<file path="config.mk">
export PLATFORM = ihp-sg13g2
export DESIGN_NAME = traffic_sensor_cond
export DESIGN_NICKNAME = d
export VERILOG_FILES = /design/src/rtl/traffic_sensor_cond.sv
export SDC_FILE = /design/constraint.sdc
export NUM_CORES = 1
export LEC_CHECK = 0
export BUFFER_PORTS_ARGS = -buffer_cell sg13g2_buf_2
export CAP_MARGIN = 20
export CORE_MARGIN = 22
export CORE_UTILIZATION = 52
export CTS_CLUSTER_DIAMETER = 50
export DETAILED_ROUTE_END_ITERATION = 6
export PLACE_DENSITY_LB_ADDON = 0.25
export SKIP_LAST_GASP = 1
export SLEW_MARGIN = 25
export SYNTH_ARGS = -nofsm -noshare
export SYNTH_HDL_FRONTEND = slang
export SYNTH_SLANG_ARGS = --single-unit
</file>
<file path="constraint.sdc">
create_clock -name clk -period 1.53 [get_ports clk]
set_input_delay 0.153 -clock clk [delete_from_list [all_inputs] [get_ports clk]]
set_output_delay 0.153 -clock clk [all_outputs]
set_load 0.05 [all_outputs]
</file>
<file path="src/rtl/traffic_sensor_cond.sv">
// traffic_sensor_cond
//    Conditions the raw north/south vehicle-detector inputs for the adaptive
//    traffic controller. Each channel is synchronized, debounced on a slow
//    sample tick, and its debounced rising edges are counted as arrivals.
//    Arrivals are counted over a fixed observation window. At each window end
//    the per-approach arrival count and congestion flag are published.
//
// Ports
//    clk           system clock
//    reset_n       asynchronous reset, active-low
//    raw_north     raw north detector (asynchronous, 1 = vehicle present)
//    raw_south     raw south detector (asynchronous, 1 = vehicle present)
//    sensor_north  north congested, updated at window end
//    sensor_south  south congested, updated at window end
//    count_north   north arrivals in last completed window (saturating)
//    count_south   south arrivals in last completed window (saturating)
//    window_done   one-clk pulse the cycle after a window closes

module traffic_sensor_cond #(
   parameter int TICK_DIV     = 50_000,
   parameter int DEB_TICKS    = 20,
   parameter int WINDOW_TICKS = 10_000,
   parameter int THRESH       = 4,
   parameter int CNT_W        = 8
) (
   input  logic             clk,
   input  logic             reset_n,
   input  logic             raw_north,
   input  logic             raw_south,
   output logic             sensor_north,
   output logic             sensor_south,
   output logic [CNT_W-1:0] count_north,
   output logic [CNT_W-1:0] count_south,
   output logic             window_done
);

   localparam int PW = $clog2(TICK_DIV + 1);
   localparam int SW = $clog2(DEB_TICKS + 1);
   localparam int WW = $clog2(WINDOW_TICKS + 1);

   localparam logic [PW-1:0]    PRE_LAST = PW'(TICK_DIV - 1);
   localparam logic [SW-1:0]    DEB_LAST = SW'(DEB_TICKS - 1);
   localparam logic [WW-1:0]    WIN_LAST = WW'(WINDOW_TICKS - 1);
   localparam logic [CNT_W-1:0] CNT_MAX  = '1;
   localparam int unsigned      THRESH_U = THRESH;

   typedef enum logic {COUNT, CLOSE} state_t;

   // Channel index 0 = north, 1 = south throughout.
   logic [1:0]       raw_vec;
   logic [1:0]       sync1;
   logic [1:0]       sync2;
   logic [1:0]       deb;
   logic [SW-1:0]    stab [2];
   logic [CNT_W-1:0] run  [2];
   logic [CNT_W-1:0] final_cnt [2];
   logic [1:0]       arrival;
   logic [PW-1:0]    prescale;
   logic             tick;
   logic [WW-1:0]    win_cnt;
   state_t           state;

   assign raw_vec = {raw_south, raw_north};
   assign tick    = (prescale == PRE_LAST);

   // Two-flop synchronizer; only sync2 is used downstream.
   always_ff @(posedge clk or negedge reset_n) begin
      if (!reset_n) begin
         sync1 <= '0;
         sync2 <= '0;
      end else begin
         sync1 <= raw_vec;
         sync2 <= sync1;
      end
   end

   // Sample-tick prescaler.
   always_ff @(posedge clk or negedge reset_n) begin
      if (!reset_n) begin
         prescale <= '0;
      end else if (tick) begin
         prescale <= '0;
      end else begin
         prescale <= prescale + PW'(1);
      end
   end

   // The arrival strobe is decoded from the state that is about to flip the
   // debounced level high, so it sits on the tick cycle itself and a rise
   // accepted on the closing tick still belongs to the closing window.
   always_comb begin
      for (int ch = 0; ch < 2; ch++) begin
         arrival[ch]   = tick && sync2[ch] && !deb[ch] && (stab[ch] == DEB_LAST);
         final_cnt[ch] = (arrival[ch] && (run[ch] != CNT_MAX)) ?
                         run[ch] + CNT_W'(1) : run[ch];
      end
   end

   // Debouncer: a changed level must persist for DEB_TICKS consecutive ticks.
   always_ff @(posedge clk or negedge reset_n) begin
      if (!reset_n) begin
         deb <= '0;
         for (int ch = 0; ch < 2; ch++) begin
            stab[ch] <= '0;
         end
      end else if (tick) begin
         for (int ch = 0; ch < 2; ch++) begin
            if (sync2[ch] != deb[ch]) begin
               if (stab[ch] == DEB_LAST) begin
                  deb[ch]  <= sync2[ch];
                  stab[ch] <= '0;
               end else begin
                  stab[ch] <= stab[ch] + SW'(1);
               end
            end else begin
               stab[ch] <= '0;
            end
         end
      end
   end

   // Window FSM: accumulate arrivals in COUNT, publish on the closing tick,
   // and spend one clk in CLOSE to raise window_done.
   always_ff @(posedge clk or negedge reset_n) begin
      if (!reset_n) begin
         state        <= COUNT;
         win_cnt      <= '0;
         run[0]       <= '0;
         run[1]       <= '0;
         count_north  <= '0;
         count_south  <= '0;
         sensor_north <= 1'b0;
         sensor_south <= 1'b0;
         window_done  <= 1'b0;
      end else begin
         window_done <= 1'b0;
         if (state == CLOSE) begin
            state <= COUNT;
         end
         if (tick) begin
            if (win_cnt == WIN_LAST) begin
               state        <= CLOSE;
               window_done  <= 1'b1;
               win_cnt      <= '0;
               run[0]       <= '0;
               run[1]       <= '0;
               count_north  <= final_cnt[0];
               count_south  <= final_cnt[1];
               sensor_north <= (32'(final_cnt[0]) >= THRESH_U);
               sensor_south <= (32'(final_cnt[1]) >= THRESH_U);
            end else begin
               win_cnt <= win_cnt + WW'(1);
               run[0]  <= final_cnt[0];
               run[1]  <= final_cnt[1];
            end
         end
      end
   end

endmodule

</file>
## Yosys cells after proc, flatten, opt, wreduce, memory -nomap -nowiden

Cells that the tools add are included.

- Register bits after elaboration: 81
- Bits of input ports: 4
- Output and inout port bits: 19
- Logic and storage cells: 55

- Add/subtract/negate cells: 6
- $lt $le $gt $ge: 2
- Eq/ne operators: 8
- Multiplexer cells: 11
- Reductions and logical operators: 13

Operators by type and width:

| kind | count |
|---|---|
| 2-to-1 mux 16 bit | 2 |
| 2-to-1 mux 5 bit | 4 |
| adder 16 x 1 -> 16 bit (second input constant) | 1 |
| adder 8 x 1 -> 8 bit (second input constant) | 2 |
| equality test 16 bit (second input constant) | 1 |
| greater-or-equal comparator 8 x 3 -> 1 bit (second input constant) | 2 |
| 2-to-1 mux 8 bit | 2 |
| != test 8 bit (second input constant) | 2 |
| adder 14 x 1 -> 14 bit (second input constant) | 1 |
| equality test 14 bit (second input constant) | 1 |
| 2-to-1 mux 14 bit | 1 |
| adder 5 x 1 -> 5 bit (second input constant) | 2 |
| equality test 5 bit (second input constant) | 2 |
| logical AND 1 bit | 8 |
| AND reduction 3 bit | 2 |
| logical NOT 1 bit | 2 |
| 2-to-1 mux 1 bit | 2 |
| != test 1 bit | 2 |
| AND reduction 2 bit | 1 |

## Longest topological paths before layout

Gate-level depths: netlist of the first run.

- Depth in word-level cells: 7
- Mapped depth: 9
- Gate-level depth less buffers: 7

## Worst setup path after synthesis of the first run

No wires, ideal clock.

- Path type: register to register
- Start: reg prescale[6]
- End: reg deb[1]
- Library setup time: 0.122 ns
- Arrival time: 1.295 ns
- Data required time: 1.408 ns
- Setup slack: 0.113 ns
- Stages on the path, launching flop included: 8
- Path buffers: 1
- Period minus slack after synthesis: 1.417 ns
- Cell sequence: dfrbpq_1 -> nor2b_1 -> nand4_1 -> buf_1 -> nor4_2 -> nand3_1 -> nor4_1 -> mux2_1

- Cells in the longest elaborated chain, start to end: 2

RTL lines:

| item | RTL line | source |
|---|---|---|
| start: declaration | 58 | `logic [PW-1:0] prescale;` |
| start signal: assignment | 84 | `prescale <= prescale + PW'(1);` |
| equality test 16 bit | 64 | `assign tick = (prescale == PRE_LAST);` |
| AND reduction 3 bit (no line) | - |  |
| end signal: indexed assignment | 110 | `deb[ch] <= sync2[ch];` |
| end: declaration | 53 | `logic [1:0] deb;` |

Every way passes these cells.
A chain may end at the register's enable or synchronous reset.

## Final worst setup path of the first run

- Start: reg prescale[8]
- End: reg count_south[1]

- Cells in the longest elaborated chain, start to end: 6
- Elaborated cells on any way between the ends: 7
- Classes of those cells: eq/ne (1); mux (1); reduce/logical (5)

RTL lines:

| item | RTL line | source |
|---|---|---|
| equality test 16 bit * | 64 |  |
| logical AND 1 bit (3 in series) | 93 | `arrival[ch] = tick && sync2[ch] && !deb[ch] && (stab[ch] == DEB_LAST);` |
| logical AND 1 bit | 94 | `final_cnt[ch] = (arrival[ch] && (run[ch] != CNT_MAX)) ?` |
| 2-to-1 mux 8 bit | 94 |  |
| end signal: assignment | 148 | `count_south <= final_cnt[1];` |
| end: declaration | 33 | `output logic [CNT_W-1:0] count_south,` |

Mark *: on every way between the ends. The rest lies on a longest branch, timed or not.

==> results of run 1 <==
## cell families (layout without fill, tap and decap cells)
group / after synthesis / in the layout
buf+inv: 25 / 125
flops: 81 / 81
xor+xnor: 42 / 42
compound gates: 59 / 59
simple gates: 188 / 188
mux: 4 / 4
## placed cells by master, fill, tap and decap left out, types with 12 or more instances in the layout
master,instances
sg13g2_buf_2,30
sg13g2_a21oi_1,12
sg13g2_buf_1,45
sg13g2_nand2_1,45
sg13g2_buf_8,17
sg13g2_nand3_1,21
sg13g2_xor2_1,14
sg13g2_inv_1,27
sg13g2_xnor2_1,28
sg13g2_nor2_1,27
sg13g2_o21ai_1,40
sg13g2_nand4_1,12
sg13g2_dfrbpq_1,81
## state kept, by name (all words and copies together) (netlist names), 2 cells and up
| name | flops |
|---|---|
| stab | 10 |
| sync2 | 2 |
| deb | 2 |
| count_north | 8 |
| count_south | 8 |
| run | 16 |
| prescale | 16 |
| win_cnt | 14 |
| sync1 | 2 |
## final timing paths
| path | from | endpoint |
|---|---|---|
| worst min register to register | sync1[0]$_DFF_PN0_ | sync2[0]$_DFF_PN0_ |
| max in group asynchronous | reset_n | prescale[7]$_DFF_PN0_ |
| worst max register to register | prescale[8]$_DFF_PN0_ | count_south[1]$_DFFE_PN0P_ |
| worst min-delay path | reset_n | count_north[0]$_DFFE_PN0P_ |
| worst max-delay path | prescale[8]$_DFF_PN0_ | count_south[1]$_DFFE_PN0P_ |
| min in group clk | sync1[0]$_DFF_PN0_ | sync2[0]$_DFF_PN0_ |
## cell type report
| type | instances | area [um2] |
|---|---|---|
| Inverter | 12 | 65.3 |
| Timing Repair Buffer | 81 | 699 |
| Multi-Input combinational cell | 293 | 3030 |
| Sequential cell | 81 | 3970 |
| Fill cell | 668 | 5040 |
| Clock inverter | 15 | 81.6 |
| Clock buffer | 17 | 392 |
## layer usage
metal | up-vias | share of wire, % | GRT usage [%]
Metal5 | - | 0.37 | 0
Metal4 | 5 | 4.1 | 0
Metal3 | 72 | 42 | 9.90
Metal2 | 1405 | 53 | 16.8
Metal1 | 1649 | - | -
## through the flow
stage | setup TNS, ns | utilization (%)
2_1_floorplan | 0 | -
3_3_place_gp | 0 | 57.4
3_5_place_dp | -0.478 | 57.4
4_1_cts | 0 | 61.4
5_1_grt | -0.112 | 62.0
6_report | 0 | 62.0
## worst max-delay path: cells and delay by family, from the launching register on
family | cells | cell delay (ns)
flip-flops | 1 | 0.20
AO/OA/AOI/OAI | 1 | 0.11
AND/OR/NAND/NOR | 4 | 0.55
buffers and inverters | 3 | 0.48
## power breakdown
part / switching [mW] / total (mW) / internal, mW
sequential: 0.00143 / 2.85 / 2.85
clock: 0.578 / 1.40 / 0.818
combinational: 0.0327 / 0.0462 / 0.0134
total: 0.612 / 4.29 / 3.68
## timing repair
action                                  in CTS  in global routing
resized for setup                            1                  7
hold buffers                                 2                  0
setup buffers                                3                  7
endpoints found under the setup margin      15                 26
endpoints found under the hold margin        2                  0
pin swaps                                    2                  5
==> results by group, run 1 <==
Critical path
  – Highest-delay cell along the critical path: sg13g2_dfrbpq_1
  – Type of the worst setup path: flop to flop
  – Crit path cell chain: and2_2 -> nand4_1 -> buf_2 -> nor2_1 -> nand2_1 -> buf_2 -> buf_1 -> o21ai_1
  – Required time of the critical path: 1.74 ns
  – Kind of start point of the critical path: flop
  – Cell seen most often among critical-path stages: sg13g2_buf_2
  – Reg2Reg Setup Slack: 0.06 ns
  – Sort of element at the end of the critical path: flop
  – Reg2Reg Depth: 8
  – Largest stage delay on the critical path: 0.20 ns
  – Critical path peak fanout: 8
  – CP arrival: 1.68 ns

Clock network
  – Buffer type at the clock tree root: sg13g2_buf_4
  – Clock transition at the registers of the reported paths: 0.03 ns
  – H-tree lvl count: 4
  – TritonCTS clock tree: built
  – CTS Buffer Depth: 2
  – Clock latency of the later-clocked register in the worst-skew pair: 0.33 ns
  – Number of clock buffers inserted by TritonCTS: 17
  – Number of clock sinks seen by CTS: 81

Placement
  – Worst setup slack after placement: -0.0616 ns
  – HPWL Detailed: 8680 um
  – Number of buffer cells added on primary ports: 22
  – Global placement routability congestion: 0.506
  – Cell Area, Placed: between 0.007 and 0.008 mm2
  – Placed Cells: 455

Route
  – Per-cell via count in the routed design: 6.27
  – Drt first-iter violations: between 100 and 150
  – DRC: 0
  – Routed wire length: 11900 um
  – Wire length on Metal2: 6300 um
  – Detail-routed net length per standard cell: 23.8 um
  – Wire length on Metal3: about 5000 um
  – Number of routed nets with antenna violations: 0
  – Vias post-DR: around 3100
  – Metal4 wire length: ~490 um
  – First-pass DRT Iterations: 4

Timing
  – Number of endpoints with negative hold slack in the final report: 0
  – Setup repair after global routing missed its margin: yes
  – Worst Max-Slew Pin Slew: 0.279 ns
  – Fin crit share: 96.1%
  – Maximum clock frequency: around 680 MHz
  – Post-route clock skew: approximately 0.0038 ns
  – Final-report max-slew violation count: 0
  – Minimum period implied by the final worst setup slack: 1.47 ns
  – Pins over their fanout limit: 1
  – Worst hold slack across all endpoints: 0.0819 ns
  – Worst slew margin relative to its limit: 88.9%
  – Total of endpoints with negative setup slack in the final report: 0
  – Final critical-path setup slack: 0.0601 ns

Global route
  – Number of antenna violations at the first check in global routing: 0
  – Vias in the first global route: ~3100
  – Maximum number of pins on one net before global-route repair: 17
  – Overall track demand over capacity in global routing: 6.47%
  – First-pass GRT wire length: 19300 um
  – Congestion Overflow GR: 0

Flow run
  – Max-cap check violation count: 0

Status
  – Status: finished, violations left
  – Violated checks: max-fanout violations

Final layout
  – Layout net count: 490
  – Design area: between 0.008 and 0.009 mm2
  – N_diodes: 0
  – Syn-to-layout area delta: 15.3%
  – Fraction of final layout cells sized beyond drive strength 1: 11.8%
  – Non-filler instance count after layout: 499

Logic synthesis
  – Prevailing post-synth register cell: sg13g2_dfrbpq_1
  – Most frequent cell after synthesis: sg13g2_dfrbpq_1
  – Number of nets in the synthesized netlist: 403
  – Compound-cell area share of the yosys netlist: 7.74%
  – Post-synthesis cell type count: 27
  – Share of Yosys cell area claimed by the top area cell type: between 50% and 60%
  – Sequential fraction of the synthesis area: 55.5%
  – Post-synthesis share of cell area spent on and, or, nand and nor gates: 24.9%
  – Most area-hungry cell type in the Yosys netlist: sg13g2_dfrbpq_1
  – Post-Syn Area per Cell: 17.9 um2
  – Leading post-synthesis cells by cell area: sg13g2_dfrbpq_1 56%, sg13g2_xnor2_1 5.7%, sg13g2_o21ai_1 5.1%
  – Synthesized cell area: between 0.007 and 0.008 mm2
  – Cell count after synthesis: 399
  – Synthesis Warnings: 1
  – Post-synthesis share of cell area spent on xor and xnor gates: 8.53%
  – Largest family of logic cells by synthesized area: simple AND/OR/NAND/NOR gates
  – Most frequent cells after synthesis: 81 x sg13g2_dfrbpq_1, 45 x sg13g2_nand2_1, 40 x sg13g2_o21ai_1
  – Flops & latches, synth: a little over 80
  – Mux contribution to synthesized area: slightly above 1%

Die
  – Initial standard-cell utilization of the core: 53.8%
  – Die boundary height: ~160 um
  – # Taps: 0
  – Core Box Area: approximately 0.013 mm2
  – Die W: 161 um
  – Floorplan row count: 30
  – Total I/O pin count: 23
  – Die Outline Area: 0.0260 mm2

Power
  – Total power draw: 4.29 mW
  – Pwr/cell area: 521 mW/mm2
  – Leakage power: 361 nW
  – VDD IR-drop max: 9.76 mV

Min path
  – Worst hold-check path type: input port to async pin
Note: power is estimated with default switching activity, not from simulation.
==> run 2, diff against run 1 <==
--- a/config.mk
+++ b/config.mk
@@ -5,6 +5,7 @@
 export SDC_FILE = /design/constraint.sdc
 export NUM_CORES = 1
 export LEC_CHECK = 0
+export ABC_CLOCK_PERIOD_IN_PS = 1450
 export BUFFER_PORTS_ARGS = -buffer_cell sg13g2_buf_2
 export CAP_MARGIN = 20
 export CORE_MARGIN = 22
==> constraint.sdc (replaced) <==
create_clock -name clk -period 1.45 [get_ports clk]
set_input_delay 0.145 -clock clk [delete_from_list [all_inputs] [get_ports clk]]
set_output_delay 0.145 -clock clk [all_outputs]
set_load 0.05 [all_outputs]
==> results by group, run 2 (synthesis results as in run 1) <==
Timing
  – Pins over their fanout limit: 1
  – Worst hold slack across all endpoints: slightly below 0.2 ns
  – Post-route clock skew: around 0.007 ns
  – Worst slew margin relative to its limit: 88.5%
  – Maximum clock frequency: 712 MHz
  – Minimum period implied by the final worst setup slack: about 1.4 ns
  – Final-report max-slew violation count: 0
  – Fin crit share: 96.8%
  – Total of endpoints with negative setup slack in the final report: 0
  – Final critical-path setup slack: 0.0465 ns
  – Setup repair after global routing missed its margin: yes
  – Number of endpoints with negative hold slack in the final report: 0
  – Sum of negative setup slack: 0 ns
  – Worst Max-Slew Pin Slew: 0.288 ns

Final layout
  – Non-filler instance count after layout: roughly 510
  – N_diodes: 0
  – Fraction of final layout cells sized beyond drive strength 1: 15.2%
  – Area of the multi-input gates: slightly above 0.003 mm2
  – Register area: 0.00399 mm2
  – Syn-to-layout area delta: 18.0%
  – Share of the core filled with cells: 63.5%
  – Largest registers: prescale (16), run (16), win_cnt (14)
  – Layout net count: roughly 500
  – Design area: 0.00843 mm2
  – Most common cell after layout, fill and taps aside: sg13g2_dfrbpq_1
  – Top library cells by usage in the layout, fill and taps aside: 71 x sg13g2_dfrbpq_1, 57 x sg13g2_buf_1, 44 x sg13g2_nand2_1, 40 x sg13g2_o21ai_1, 30 x sg13g2_buf_2
  – Number of fillers in the final layout: about 660

Critical path
  – Highest-delay cell along the critical path: sg13g2_dfrbpq_2
  – Worst path buffer plus inverter count: 3
  – Sort of element at the end of the critical path: flop
  – Reg2Reg Depth: 9
  – Critical path peak fanout: 8
  – Cell family with the largest share of critical-path delay: simple AND/OR/NAND/NOR gates
  – CP arrival: ~1.6 ns
  – Type of the worst setup path: flop to flop
  – Number of cells on the critical path: 9
  – Crit path cell chain: and4_1 -> nand4_1 -> buf_2 -> nor4_2 -> buf_2 -> and4_1 -> xnor2_1 -> buf_1 -> o21ai_1
  – Largest stage delay on the critical path: 0.21 ns
  – Kind of start point of the critical path: flop
  – Required time of the critical path: between 1.5 and 2 ns

Route
  – Number of routed nets with antenna violations: 0
  – Per-cell via count in the routed design: 6.21
  – First-pass DRT Iterations: 4
  – Vias post-DR: about 3200
  – Drt first-iter violations: 140
  – Detail-routed net length per standard cell: 22.8 um
  – DRC: 0
  – Routed wire length: 11700 um

Flow run
  – Max-cap check violation count: 0

Global route
  – Overall track demand over capacity in global routing: 6.14%
  – First-pass GRT wire length: 18200 um
  – Maximum number of pins on one net before global-route repair: 17
  – Number of antenna violations at the first check in global routing: 0
  – Congestion Overflow GR: 0
  – Vias in the first global route: 3126

Min path
  – Worst hold-check path type: flop to flop
  – Number of cells on the worst hold path: 0

Die
  – Die boundary height: 161 um
  – Floorplan row count: 30
  – Total I/O pin count: 23
  – # Taps: 0
  – Die W: ~160 um
  – Initial standard-cell utilization of the core: 53.8%
  – Core Box Area: approximately 0.013 mm2
  – Die Outline Area: 0.0260 mm2

Placement
  – Number of buffer cells added on primary ports: 22
  – Placed Cells: 462
  – Global placement routability congestion: 0.510
  – Cell Area, Placed: just under 0.008 mm2
  – HPWL Detailed: approximately 8500 um
  – Worst setup slack after placement: -0.0103 ns

Power
  – Pwr/cell area: 537 mW/mm2
  – Total power draw: 4.53 mW
  – Leakage power: 350 nW
  – VDD IR-drop max: 6.22 mV

Status
  – Status: finished, violations left
  – Violated checks: max-fanout violations

Clock network
  – CTS Buffer Depth: 2
  – Clock transition at the registers of the reported paths: 0.04 ns
  – Buffer type at the clock tree root: sg13g2_buf_4
  – Number of clock sinks seen by CTS: 81
  – Clock latency of the later-clocked register in the worst-skew pair: 0.34 ns
  – H-tree lvl count: 4
  – Number of clock buffers inserted by TritonCTS: 17
  – TritonCTS clock tree: built
-- run 2: changes by cell type in the layout (fill, tap and decap cells not counted), moves of 2 or more --
cell             before  now
sg13g2_nor4_1         6    4
sg13g2_dfrbpq_1      81   71
sg13g2_nor2b_2        0    4
sg13g2_nor4_2         3    5
sg13g2_buf_1         45   57
sg13g2_nor2b_1       10    6
sg13g2_nor3_2         1    3
sg13g2_dfrbpq_2       0   10
sg13g2_nor3_1        11    9
-- run 2: worst reg2reg max path: stages, from the launching register on --
cell	delay, ns
sg13g2_dfrbpq_2	0.21
sg13g2_and4_1	0.18
sg13g2_nand4_1	0.10
sg13g2_buf_2	0.13
sg13g2_nor4_2	0.13
sg13g2_buf_2	0.15
sg13g2_and4_1	0.16
sg13g2_xnor2_1	0.10
sg13g2_buf_1	0.09
sg13g2_o21ai_1	0.05
-- run 2: worst paths after layout --
kind / startpoint / endpoint / slack, ns
max reg2reg: prescale[1]$_DFF_PN0_ / count_south[6]$_DFFE_PN0P_ / 0.05
min in group asynchronous: reset_n / stab[6]$_DFFE_PN0P_ / 0.37
max in group asynchronous: reset_n / prescale[6]$_DFF_PN0_ / 0.59
min reg2reg: sync1[1]$_DFF_PN0_ / sync2[1]$_DFF_PN0_ / 0.19
min: sync1[1]$_DFF_PN0_ / sync2[1]$_DFF_PN0_ / 0.19
max: prescale[1]$_DFF_PN0_ / count_south[6]$_DFFE_PN0P_ / 0.05
-- run 2: what timing repair did --
| item | CTS | global route |
|---|---|---|
| pin swaps | 2 | 15 |
| hold endpoints to repair | 3 | 0 |
| gates resized for setup | 2 | 24 |
| setup endpoints to repair | 7 | 52 |
| hold buffers | 3 | 0 |
| setup buffers | 1 | 15 |
-- run 2: final cells by class --
class                   instances  area share, %
repair buffers                 95           9.79
flip-flops and latches         81           47.3
inverters                      12          0.775
multi-input cells             293           36.6
clock inverters                15          0.968
clock buffers                  17           4.65
-- run 2: per-layer routing --
layer / part of all wire, % / track usage [%] / routed length (um) / vias up
Metal5: 0 / 0 / 0 / -
Metal4: 2.9 / 0.0528 / 344 / 0
Metal3: 45 / 9.99 / 5240 / 68
Metal2: 52 / 15.1 / 6090 / 1444
Metal1: - / - / - / 1672
-- run 2: power by group --
| part | internal [mW] | switching, mW | total, mW |
|---|---|---|---|
| clock | 0.863 | 0.603 | 1.47 |
| sequential | 3.01 | 0.00163 | 3.01 |
| combinational | 0.0161 | 0.0342 | 0.0504 |
==> run 3, diff against run 2 <==
--- a/config.mk
+++ b/config.mk
@@ -9,7 +9,7 @@
 export BUFFER_PORTS_ARGS = -buffer_cell sg13g2_buf_2
 export CAP_MARGIN = 20
 export CORE_MARGIN = 22
-export CORE_UTILIZATION = 52
+export CORE_UTILIZATION = 45
 export CTS_CLUSTER_DIAMETER = 50
 export DETAILED_ROUTE_END_ITERATION = 6
 export PLACE_DENSITY_LB_ADDON = 0.25
==> results by group, run 3 (synthesis results as in run 1) <==
Status
  – Status: finished, violations left
  – Violated checks: max-fanout violations

Final layout
  – Top library cells by usage in the layout, fill and taps aside: 79 x sg13g2_dfrbpq_1, 60 x sg13g2_buf_1, 44 x sg13g2_nand2_1, 40 x sg13g2_o21ai_1, 29 x sg13g2_buf_2
  – Layout net count: between 500 and 600
  – Most common cell after layout, fill and taps aside: sg13g2_dfrbpq_1
  – N_diodes: 0
  – Non-filler instance count after layout: about 520
  – Number of fillers in the final layout: 869
  – Syn-to-layout area delta: 18.2%
  – Largest registers: prescale (16), run (16), win_cnt (14)
  – Fraction of final layout cells sized beyond drive strength 1: 13.3%
  – Share of the core filled with cells: 53.8%

Clock network
  – Number of clock buffers inserted by TritonCTS: 17
  – Buffer type at the clock tree root: sg13g2_buf_4
  – CTS Buffer Depth: 2
  – Number of clock sinks seen by CTS: 81
  – TritonCTS clock tree: built
  – Clock transition at the registers of the reported paths: 0.03 ns
  – Clock latency of the later-clocked register in the worst-skew pair: 0.33 ns
  – H-tree lvl count: 4

Global route
  – Metal3 Use GR: 9.22%
  – Overall track demand over capacity in global routing: 5.77%
  – First-pass GRT wire length: 19200 um
  – Metal4 track demand over resource: 0%
  – Congestion Overflow GR: 0
  – Busiest layer in global routing: Metal2
  – Number of antenna violations at the first check in global routing: 0
  – Vias in the first global route: about 3200
  – GR Layer Usage Metal2: 14.5%
  – Maximum number of pins on one net before global-route repair: 17

Timing
  – Worst Max-Slew Pin Slew: about 0.27 ns
  – Worst hold slack across all endpoints: roughly 0.062 ns
  – Post-route clock skew: 0.00391 ns
  – Number of endpoints with negative hold slack in the final report: 0
  – Pins over their fanout limit: 1
  – Total of endpoints with negative setup slack in the final report: 0
  – Fin crit share: 96.7%
  – Minimum period implied by the final worst setup slack: 1.40 ns
  – Setup repair after global routing missed its margin: yes
  – Maximum clock frequency: roughly 710 MHz
  – Final-report max-slew violation count: 0
  – Worst slew margin relative to its limit: 89.1%

Placement
  – Global placement routability congestion: 0.473
  – Number of buffer cells added on primary ports: 22
  – HPWL Detailed: 8990 um
  – Placed Cells: 470

Die
  – Core Box Area: 0.0157 mm2
  – Initial standard-cell utilization of the core: 45.5%
  – # Taps: 0
  – Total I/O pin count: 23
  – Die Outline Area: around 0.029 mm2
  – Die boundary height: 170 um
  – Floorplan row count: 33
  – Die W: 170 um

Route
  – Detail-routed net length per standard cell: between 20 and 25 um
  – First-pass DRT Iterations: 4
  – Drt first-iter violations: 191
  – Routed wire length: 11900 um
  – Number of routed nets with antenna violations: 0
  – Vias post-DR: 3147
  – DRC: 0
  – Per-cell via count in the routed design: 6.08

Min path
  – Worst hold-check path type: input port to async pin

Critical path
  – Reg2Reg Setup Slack: 0.05 ns
  – Largest stage delay on the critical path: ~0.21 ns
  – Launch instance of the worst register-to-register path: prescale[8]$_DFF_PN0_
  – Critical path peak fanout: 6
  – CP arrival: 1.62 ns
  – Number of cells on the critical path: 7
  – Worst path buffer plus inverter count: 1
  – Sort of element at the end of the critical path: flop
  – Destination of the worst register-to-register timing path: deb[1]$_DFFE_PN0P_
  – Kind of start point of the critical path: flop
  – Type of the worst setup path: flop to flop
  – Reg2Reg Depth: 7
  – Crit path cell chain: and2_2 -> nand4_1 -> buf_4 -> nor4_2 -> nand3_1 -> nor4_1 -> mux2_1
  – Required time of the critical path: 1.67 ns
  – Highest-delay cell along the critical path: sg13g2_dfrbpq_1
  – Cell family with the largest share of critical-path delay: simple AND/OR/NAND/NOR gates

Power
  – Pwr/cell area: 536 mW/mm2
  – Leakage power: 495 nW
  – VDD IR-drop max: 6.38 mV

Flow run
  – Max-cap check violation count: 0
==> run 3: final cells by class <==
type	instances	area [um2]	area share [%]
timing repair buffer	100	880	10.4
clock inverter	15	81.6	0.967
clock buffer	17	392	4.64
inverter	12	65.3	0.774
sequential	81	3970	47.0
multi-input combinational	293	3050	36.2
==> run 3: where the power goes <==
group | switching (mW) | internal [mW]
combinational | 0.0348 | 0.0159
sequential | 0.00175 | 3.01
clock | 0.598 | 0.862
total | 0.635 | 3.89
==> run 3: per-layer routing <==
metal   wire length [um]  vias up
Metal1                 -     1682
Metal2              6330     1412
Metal3              5210       53
Metal4               328        0
Metal5                 0        -
==> run 3: worst max path at each step <==
stage                          start                    endpoint  slack (ns)
6_report       prescale[8]$_DFF_PN0_          deb[1]$_DFFE_PN0P_        0.05
5_1_grt        prescale[8]$_DFF_PN0_         stab[4]$_DFFE_PN0P_       -0.03
4_1_cts        prescale[8]$_DFF_PN0_      win_cnt[5]$_DFFE_PN0P_      -0.006
3_5_place_dp   prescale[8]$_DFF_PN0_  count_north[4]$_DFFE_PN0P_       -0.03
3_3_place_gp   prescale[8]$_DFF_PN0_  count_north[4]$_DFFE_PN0P_       -0.02
2_1_floorplan  prescale[6]$_DFF_PN0_          deb[1]$_DFFE_PN0P_        0.03
==> run 3: stage by stage <==
step / power [mW] / TNS (ns) / worst slack, ns / instance area (um2)
after global routing: 4.66 / -0.0822 / -0.0341 / 8440
after floorplan: 3.05 / 0 / 0.0333 / 7150
after global placement: 3.09 / -0.0296 / -0.0207 / 7760
after CTS: 4.56 / -0.00614 / -0.00614 / 8280
final: 4.52 / 0 / 0.0474 / 8440
after detailed placement: 3.09 / -0.0458 / -0.0307 / 7760
==> run 3: repair_timing <==
item	CTS	global route
hold endpoints to repair	2	0
hold buffers	2	0
setup endpoints to repair	4	46
gates resized for setup	2	14
pin swaps	1	6
setup buffers	0	14
